==> src/rtl/gather_shared_halves_pkg.sv <==
// Shared types for the masked half-word gather stage: control states and
// the share-separated half-word / split-word containers.
package gather_shared_halves_pkg;

  localparam int NUM_SHARES_P = 2;
  localparam int HALF_WIDTH_P = 15;

  typedef enum logic [1:0] {
    ST_EMPTY   = 2'd0,
    ST_HAVE_LO = 2'd1,
    ST_FULL    = 2'd2
  } state_t;

  typedef logic [NUM_SHARES_P-1:0][HALF_WIDTH_P-1:0] shared_half_t;
  typedef shared_half_t [1:0]                        split_word_t;

endpackage

==> src/rtl/gather_shared_halves_shared_reg_en.sv <==
// Enabled register with one independent flop bank per share, so no logic
// ever sees two shares of the same value together.
module shared_reg_en #(
  parameter int NUM_SHARES = 2,
  parameter int HALF_WIDTH = 15
) (
  input  logic                                  in_clock,
  input  logic                                  in_reset,
  input  logic                                  in_en,
  input  logic [NUM_SHARES-1:0][HALF_WIDTH-1:0] in_d,
  output logic [NUM_SHARES-1:0][HALF_WIDTH-1:0] out_q
);

  logic [NUM_SHARES-1:0][HALF_WIDTH-1:0] r_q;

  for (genvar s = 0; s < NUM_SHARES; s++) begin : g_share
    // NOTE: non-blocking assignment keeps every flop sampling pre-edge values.
    always_ff @(posedge in_clock) begin
      if (in_reset)   r_q[s] <= '0;
      else if (in_en) r_q[s] <= in_d[s];
    end
  end

  assign out_q = r_q;

endmodule

==> src/rtl/gather_shared_halves.sv <==
// Gathers a low then a high masked half-word beat into one registered split
// word, with valid/ready on both sides and an abort that drops the word.
module gather_shared_halves
  import gather_shared_halves_pkg::*;
#(
  parameter int NUM_SHARES = NUM_SHARES_P,
  parameter int HALF_WIDTH = HALF_WIDTH_P
) (
  input  logic                                        in_clock,
  input  logic                                        in_reset,
  input  logic                                        in_valid,
  output logic                                        out_ready,
  input  logic [NUM_SHARES-1:0][HALF_WIDTH-1:0]       in_half,
  input  logic                                        in_abort,
  output logic                                        out_valid,
  input  logic                                        in_ready,
  output logic [1:0][NUM_SHARES-1:0][HALF_WIDTH-1:0]  out_halves
);

  state_t r_state;
  state_t w_next_state;
  logic   w_accept;
  logic   w_consume;
  logic   w_en_lo;
  logic   w_en_hi;

  assign out_valid = (r_state == ST_FULL);
  assign out_ready = !in_abort && ((r_state != ST_FULL) || in_ready);
  assign w_accept  = in_valid && out_ready;
  assign w_consume = out_valid && in_ready && !in_abort;

  always_ff @(posedge in_clock) begin
    if (in_reset) r_state <= ST_EMPTY;
    else          r_state <= w_next_state;
  end

  // NOTE: defaults first so every path assigns every output; no latches.
  always_comb begin
    w_next_state = r_state;
    w_en_lo      = 1'b0;
    w_en_hi      = 1'b0;
    if (in_abort) begin
      w_next_state = ST_EMPTY;
    end else begin
      unique case (r_state)
        ST_EMPTY: if (w_accept) begin
          w_en_lo      = 1'b1;
          w_next_state = ST_HAVE_LO;
        end
        ST_HAVE_LO: if (w_accept) begin
          w_en_hi      = 1'b1;
          w_next_state = ST_FULL;
        end
        ST_FULL: if (w_consume) begin
          // Accept here implies consume; a new beat restarts the low half.
          w_en_lo      = w_accept;
          w_next_state = w_accept ? ST_HAVE_LO : ST_EMPTY;
        end
        default: w_next_state = ST_EMPTY;
      endcase
    end
  end

  // Abort deliberately leaves the data flops alone; stale shares stay masked.
  shared_reg_en #(.NUM_SHARES(NUM_SHARES), .HALF_WIDTH(HALF_WIDTH)) u_lo (
    .in_clock (in_clock),
    .in_reset (in_reset),
    .in_en    (w_en_lo),
    .in_d     (in_half),
    .out_q    (out_halves[0])
  );

  shared_reg_en #(.NUM_SHARES(NUM_SHARES), .HALF_WIDTH(HALF_WIDTH)) u_hi (
    .in_clock (in_clock),
    .in_reset (in_reset),
    .in_en    (w_en_hi),
    .in_d     (in_half),
    .out_q    (out_halves[1])
  );

endmodule
==> config.mk <==
export PLATFORM = asap7
export DESIGN_NAME = gather_shared_halves
export DESIGN_NICKNAME = d
export VERILOG_FILES = /design/src/rtl/gather_shared_halves_pkg.sv /design/src/rtl/gather_shared_halves_shared_reg_en.sv /design/src/rtl/gather_shared_halves.sv
export SDC_FILE = /design/constraint.sdc
export NUM_CORES = 1
export LEC_CHECK = 0
export ABC_AREA = 0
export ABC_CLOCK_PERIOD_IN_PS = 275
export BUFFER_PORTS_ARGS = -buffer_cell BUFx2_ASAP7_75t_R
export CAP_MARGIN = 15
export CORE_AREA = 1 1 9.2 10.2
export CORNER = TC
export DETAILED_ROUTE_END_ITERATION = 10
export DIE_AREA = 0 0 10.2 11.2
export PLACE_DENSITY = 0.84
export SETUP_SLACK_MARGIN = 2.0
export SLEW_MARGIN = 10
export SYNTH_ARGS = -nofsm -noshare
export SYNTH_HDL_FRONTEND = slang
export SYNTH_SLANG_ARGS = --single-unit
==> constraint.sdc <==
# times in ps, capacitances in fF
create_clock -name in_clock -period 275 [get_ports in_clock]
set_input_delay 55 -clock in_clock [delete_from_list [all_inputs] [get_ports in_clock]]
set_output_delay 55 -clock in_clock [all_outputs]
set_load 0.5 [all_outputs]
==> results of run 1 <==
final timing paths:
check | depth (start not counted) | endpoint
hold / removal | 3 | r_state[0]
hold reg to reg | 2 | u_hi.out_q[15]
setup reg to reg | 6 | u_hi.out_q[4]
setup / recovery | 4 | out_ready
power by group:
| part | total [mW] | leakage (nW) | internal [mW] | switching, mW |
|---|---|---|---|---|
| Combinational | 0.0651 | 29.2 | 0.0371 | 0.0280 |
| Sequential | 0.288 | 13.8 | 0.281 | 0.00726 |
| Clock | 0.222 | 2.52 | 0.128 | 0.0941 |
worst max-delay path, delay by kind of cell (launching register included):
kind,cells,cell delay (ps)
DFF,1,69
and+or+nand+nor,2,44
buffers and inverters,2,35
per-stage QoR:
step,hold slack (ps),area [µm²],setup WS [ps]
finish,20.51,46.29,11.38
global route,14.07,46.29,0.8772
CTS,18.14,46.10,7.119
detailed placement,75.51,44.13,34.80
global placement,75.48,44.13,38.21
floorplan,67.49,36.22,49.98
cell type report:
type,count,area share
Clock buffer,16,0.04252
Multi-Input combinational cell,132,0.2888
Timing Repair Buffer,106,0.1729
Sequential cell,62,0.3906
Tap cell,66,0.04157
Inverter,67,0.06362
cells in the final DEF, fill, tap and decap left out, types with 2 or more instances in the layout:
cell type / n
AND3x1: 2
OA211x2: 60
BUFx2: 106
BUFx10: 3
AND2x2: 2
BUFx6f: 2
OR2x2: 30
BUFx3: 9
DFFHQNx1: 62
OA21x2: 3
NOR2x1: 4
OR4x1: 2
INVx1: 66
NAND2x1: 29
flip-flops by register name (all words and copies together), names as in the netlist:
name / count
u_hi.out_q: 30
u_lo.out_q: 30
r_state: 2
cell families (layout without fill, tap and decap cells):
group	after synthesis	in the layout	share of synthesized area
AOI/OAI and AO/OA	63	63	0.2017
buffers and inverters	86	189	0.1316
and+or+nand+nor	69	69	0.1675
DFF	62	62	0.4992
metal layers:
metal	global-route usage	vias up
M3	0.1440	186
M5	0.05304	0
M6	0	0
M1	-	1082
M7	0	-
M2	0.1598	1320
M4	0.03697	64
timing repair:
action / CTS / global route
setup endpoints to repair: 0 / 1
setup buffers: 0 / 2
resized for setup: 0 / 1
==> flow_summary.ini, run 1 <==
[status]
status = finished clean

[synthesis]
syn-instance-count = 280
async_flop_share = 0
netlist_area_um2 = 36.22
netlist.area_leader.share = 0.4992
yosysSeqAreaShare = 0.4992
synth_area_leaders = DFFHQNx1, OA211x2, INVx1
synth-seq-cells = 62
yosysUniqueCellTypes = 15
synthTopCellsByCount = INVx1, DFFHQNx1, OA211x2, OR2x2, NAND2x1
ys_warn_count = 1
synth_nets = 315
avgSynthCellArea_um2 = 0.1293
synth_top_cell_by_area = DFFHQNx1
ys.flop_type = DFFHQNx1
yosysMostFrequentCell = INVx1

[power]
vdd_drop_max_mv = 2.978
leakagePower_nw = 45.53
power_mw = 0.5748
power_density_mw_per_mm2 = 12420

[routing]
vias = 2652
wl_m2_um = 251
top_layer = M5
final_antenna_net_count = 0
wl_per_cell_um = 1.557
wl_m4_um = 79
m3_wirelength_um = 309
dr.first_iter.drc_count = 67
via_per_inst = 5.906
firstDrtPassIters = 3
drt-total-wl_um = 699
drc_errors = 0

[sta]
setup_viol = 0
rsz0062_at_grt = true
min_period_over_period = 0.9586
slew_headroom = 0.8060
tns_ps = 0
fin_crit_ps = 263.6
worstMarginPinSlew_ps = 62.08
fmax_mhz = 3793
fin_worst_skew_ps = 4.353
maxSlewViolCount = 0
hold_viol = 0

[final_layout]
drive_gt1_frac = 0.5692
final_core_util = 0.6372
nets = 413
nFillCells = 393
seq_area_um2 = 18.08
multi_input_area_um2 = 13.37
syn_to_final_growth_pct = 27.82
diodes = 0
fin_cells = 449

[worst_setup_path]
path_class = flop to output pin
crit_path_start_kind = flop
cp-end-kind = output pin
path_cells = INVx2 -> AND3x1 -> NOR2x1 -> BUFx3
slowest_stage = DFFHQNx1
rrSetupSlack_ps = 15
crit_start = r_state[1]
cp.arrival_ps = 209
critPathMaxStageDelay_ps = 69
worstPathRequired_ps = 220
path_max_fanout = 4
rr_startpoint = r_state[1]

[clocking]
clock_latency_ps = 60
cts_buffer_depth = 2
cts.clk_slew.worst_paths_ps = 29
cts_tree = done
cts_buffers = 9
hold_buffers = 0
root_buffer = BUFx2
cts_sinks = 62
ctsHtreeMaxLevel = 3

[place]
post-dp-hpwl_um = 513.6
io_buffer_count = 96
dp.cells = 431
gp_congestion = 0.5450

[min_path]
hp-class = input port to flop
hold_path_startpoint = in_reset

[die]
core_um2 = 72.65
initial_core_util = 0.4985
die_y_um = 11.20
rows = 33
dieArea_um2 = 114.2
io-pin-count = 97
die_x_um = 10.20

[global_route]
grt_overflow_total = 0
grt_pass1_wl_um = 1138
track_usage = 0.07928
grt_pass1_vias = 2620
grt_max_degree = 31

[run]
cap_violations = 0
Note: power is estimated with default switching activity, not from simulation.
==> run 2, diff against run 1 <==
Settings changed: ABC_CLOCK_PERIOD_IN_PS 275 to 280.
Clock period 275 ps to 280 ps, I/O delays scaled along.
==> run 2 against run 1 <==
Die area unchanged. Non-clock buffer count decreased by 2. Critical path type unchanged. Core utilization decreased by 1.1 points. Critical endpoint unchanged. Largest power group unchanged. First-iteration DRC count decreased by 30%. Critical path depth unchanged. Register-to-register slack improved by 21 ps. Hold slack improved by 4.0 ps. Clock skew decreased by 0.92 ps. Sequential share of layout area increased by 0.70 points.
==> flow_summary.ini, run 2 (same netlist as run 1, synthesis figures left out) <==
[min_path]
hp-class = input port to flop
whs_path_depth = 3

[clocking]
cts_buffers = 9
ctsHtreeMaxLevel = 3
ctsResizeCount = 0
hold_buffers = 0
cts_setup_buffers = 0
clock_latency_ps = 58
cts_buffer_depth = 2
root_buffer = BUFx2
cts_sinks = 62
cts_tree = done
cts.clk_slew.worst_paths_ps = 27

[die]
dieArea_um2 = 114.2
die_y_um = 11.20
rows = 33
core_um2 = 72.65
initial_core_util = 0.4985
io-pin-count = 97
die_x_um = 10.20

[global_route]
track_usage = 0.07667
grt_overflow_total = 0
grt_max_degree = 31
grt_pass1_vias = 2606
grt_pass1_wl_um = 1108

[final_layout]
drive_gt1_frac = 0.5669
nets = 411
mostFrequentLayoutCells = BUFx2, INVx1, DFFHQNx1
diodes = 0
final_core_util = 0.6259
syn_to_final_growth_pct = 25.56
layout_commonest_cell = BUFx2
fin_cells = 447

[routing]
via_per_inst = 5.866
wl_per_cell_um = 1.532
firstDrtPassIters = 4
dr.first_iter.drc_count = 47
final_antenna_net_count = 0
top_layer = M5
wl_m4_um = 72
m3_wirelength_um = 307
drt-total-wl_um = 685
drc_errors = 0
vias = 2622
wl_m2_um = 254

[place]
io_buffer_count = 96
dp.cells = 431
post-dp-hpwl_um = 512.5
gp_congestion = 0.5497

[sta]
min_period_over_period = 0.9485
fin_worst_skew_ps = 3.435
maxSlewViolCount = 0
holdWs_ps = 24.49
slew_headroom = 0.8061
hold_viol = 0
setup_viol = 0
worstMarginPinSlew_ps = 62.04
rsz0062_at_grt = false
tns_ps = 0
fmax_mhz = 3765
fin_crit_ps = 265.6

[run]
cap_violations = 0

[worst_setup_path]
cp.arrival_ps = 210
path_class = flop to output pin
path_max_fanout = 4
cp-end-kind = output pin
crit_path_start_kind = flop
worstPathRequired_ps = 224
reg2reg_depth = 5

[power]
power_density_mw_per_mm2 = 11050
power_mw = 0.5027
vdd_drop_max_mv = 2.238
leakagePower_nw = 43.97

[status]
status = finished clean
run 2: cell types whose count changed in the layout (fill, tap and decap cells not counted):
cell    before  now
BUFx10       3    1
BUFx24       1    0
BUFx2      106  110
BUFx3        9    6
run 2: power breakdown:
| group | internal [mW] | leakage (nW) | switching, mW |
|---|---|---|---|
| Combinational | 0.0363 | 28.8 | 0.0274 |
| Sequential | 0.276 | 13.8 | 0.00715 |
| Clock | 0.0706 | 1.40 | 0.0853 |
| Total | 0.383 | 44.0 | 0.120 |
run 2: path summary, 6_finish.rpt:
kind / startpoint / endpoint / slack [ps]
min reg2reg: u_hi.out_q[11] / u_hi.out_q[11] / 75
max: r_state[1] / out_ready / 14
min: in_reset / r_state[0] / 24
max reg2reg: r_state[1] / u_hi.out_q[2] / 37
run 2: critical path, cell delays in order, from the launching register on:
cell and delay, ps:
DFFHQNx1 70, INVx2 17, AND3x1 32, NOR2x1 12, BUFx2 19
run 2: final cells by class:
class / instances / area (µm²)
tap: 66 / 1.925
multi-input combinational: 132 / 13.37
inverter: 67 / 2.945
fill: 415 / 27.18
clock buffer: 16 / 1.341
timing repair buffer: 104 / 7.815
sequential: 62 / 18.08
run 2: through the flow:
stage | setup WS, ps | instance area [µm²]
final | 14.42 | 45.48
after global routing | 5.167 | 45.48
after CTS | 13.82 | 45.48
after detailed placement | 39.79 | 44.13
after global placement | 42.09 | 44.13
after floorplan | 54.98 | 36.22
run 2: routing by layer:
metal	track usage	vias to the layer above
M1	-	1078
M2	0.1541	1331
M3	0.1415	154
M4	0.03807	59
M5	0.04636	0
M6	0	0
M7	0	-
==> run 3, diff against run 2 <==
Settings changed: ABC_AREA 0 to 1, CORE_AREA 1 1 9.2 10.2 to 1 1 10.4 11.5, DIE_AREA 0 0 10.2 11.2 to 0 0 11.4 12.5, PLACE_DENSITY 0.84 to 0.85, SYNTH_HIERARCHICAL set to 1, SYNTH_MINIMUM_KEEP_SIZE set to 0.
==> run 3 against run 2 <==
Cell area grew 30%. Critical path type is now flop to flop. Register-to-register slack lost 30 ps. Core utilization is 0.90 points lower. Worst setup slack got worse by 7.6 ps. Synthesized area is 42% higher. Combinational power is 49% higher. Clock skew increased by 1.9 ps. Synthesized cell count grew 22%. Via count increased by 9.0%. Critical path depth rose by 4. Clock-buffer cell count is the same. Largest power group unchanged. Clock power grew 38%.
==> flow_summary.ini, run 3 <==
[final_layout]
layout_commonest_cell = NOR2x2
multi_input_area_um2 = 25.56
nets = 471
seq_area_um2 = 18.08
drive_gt1_frac = 0.5669
final_core_util = 0.6170
fin_cells = 517
final_area_um2 = 59.14
diodes = 0
mostFrequentLayoutCells = NOR2x2, BUFx2, INVx1
nFillCells = 466
syn_to_final_growth_pct = 15.33

[place]
io_buffer_count = 96
gp_congestion = 0.5484
placed_area_um2 = 57.15
dp.cells = 501
post-dp-hpwl_um = 691.2
post-place-ws_ps = 17.87

[sta]
fin_crit_ps = 273.2
fin_worst_skew_ps = 5.294
hold_viol = 0
min_period_over_period = 0.9756
fin_ws_ps = 6.823
fmax_mhz = 3661
slew_headroom = 0.7281
maxSlewViolCount = 0
worstMarginPinSlew_ps = 87.00
rsz0062_at_grt = false
setup_viol = 0
tns_ps = 0
holdWs_ps = 14.36

[synthesis]
avgSynthCellArea_um2 = 0.1499
synth_area_leaders = DFFHQNx1, NOR2x2, OAI21x1
synth-adder-area-share = 0
netlist_area_um2 = 51.28
synth-seq-cells = 62
synth_comb_area_leader = simple AND/OR/NAND/NOR gates
syn-instance-count = 342
synth_top_cell_by_area = DFFHQNx1
yosysMostFrequentCell = NOR2x2
synth_compound_area_frac = 0.1473
synthTopCellsByCount = NOR2x2, INVx1, DFFHQNx1, OAI21x1, BUFx12f
synth_xor_area_frac = 0
synth_nets = 377
netlist.area_leader.share = 0.3526
ys.flop_type = DFFHQNx1
yosysSeqAreaShare = 0.3526
yosys.area_share.simple = 0.3512
ys_warn_count = 34
async_flop_share = 0
yosysUniqueCellTypes = 14

[global_route]
grt_max_degree = 31
gr-usage-m2 = 0.1582
track_usage = 0.07870
use_m3 = 0.1542
top_usage_layer = M2
grt_pass1_wl_um = 1419
grt_pass1_vias = 3069
use_m4 = 0.04026
grt_overflow_total = 0

[worst_setup_path]
cp.arrival_ps = 322
path_max_fanout = 30
path_cells = INVx2 -> NOR2x2 -> AOI21x1 -> NAND3x1 -> INVx2 -> BUFx10 -> OAI21x1 -> NOR2x2
crit_start = r_state[0]
path_class = flop to flop
critPathMaxStageDelay_ps = 66
worstPathRequired_ps = 329
cp-end-kind = flop
rr_startpoint = r_state[0]
slowest_stage = DFFHQNx1
cp.buffers_inverters = 3
cp_top_family = buffers and inverters
crit_path_start_kind = flop

[run]
cap_violations = 0

[power]
leakagePower_nw = 55.35
power_mw = 0.5866
vdd_drop_max_mv = 4.264
power_density_mw_per_mm2 = 9919

[routing]
final_antenna_net_count = 0
wl_per_cell_um = 1.638
vias = 2857
firstDrtPassIters = 2
drt-total-wl_um = 847
dr.first_iter.drc_count = 61
via_per_inst = 5.526
drc_errors = 0

[status]
status = finished clean

[die]
core_um2 = 95.85
die_y_um = 12.50
rows = 38
die_x_um = 11.40
initial_core_util = 0.5350
dieArea_um2 = 142.5
io-pin-count = 97

[clocking]
cts.clk_slew.worst_paths_ps = 35
cts_setup_buffers = 0
clock_latency_ps = 62
root_buffer = BUFx2
cts_tree = done
cts_buffers = 9
cts_buffer_depth = 2
ctsHtreeMaxLevel = 3
cts_sinks = 62

[min_path]
hp-class = input port to flop
hold_path_startpoint = in_half[29]
## run 3: cell count changes in the layout (fill, tap and decap cells not counted), sizes merged, moves of 4 or more
cell	before	now
NOR2	4	122
OAI21	0	60
OA211	60	1
OR2	30	0
NAND2	29	0
INV	67	71
## run 3: path summary, 6_finish.rpt
kind | slack (ps) | end | depth (start not counted)
setup / recovery | 7 | u_lo/out_q[4] | 8
hold / removal | 14 | u_hi/out_q[29] | 3
setup reg to reg | 7 | u_lo/out_q[4] | 8
hold reg to reg | 67 | u_hi/out_q[5] | 3
## run 3: layout make-up
type                    count  area share
well taps                  76     0.03748
clock buffers              16     0.03254
inverters                  71     0.05843
repair buffers            103      0.1336
multi-input cells         189      0.4322
flip-flops and latches     62      0.3057
## run 3: metal layers
layer  vias up  routed length [µm]
M3         134                 410
M7           -                   0
M5           0                  49
M2        1475                 307
M6           0                   0
M4          53                  79
M1        1195                   -
## run 3: cells by family (layout without fill, tap and decap cells)
family,count (synthesis),in the layout
simple gates,124,124
buf+inv,91,190
compound gates,65,65
flops,62,62
## run 3: tightest hold or removal path, cell delays in order
cell	delay [ps]
BUFx2	20
NOR2x2	12
NOR2x2	9
## run 3: timing repair
item,4_1_cts,5_1_grt
hold buffers,0,0
endpoints found under the setup margin,0,15
resized for setup,0,1
## run 3: report_power, final
group	leakage, nW	switching (mW)	internal [mW]
clock network	2.42	0.0947	0.120
logic	39.2	0.0613	0.0336
registers	13.8	0.00308	0.274
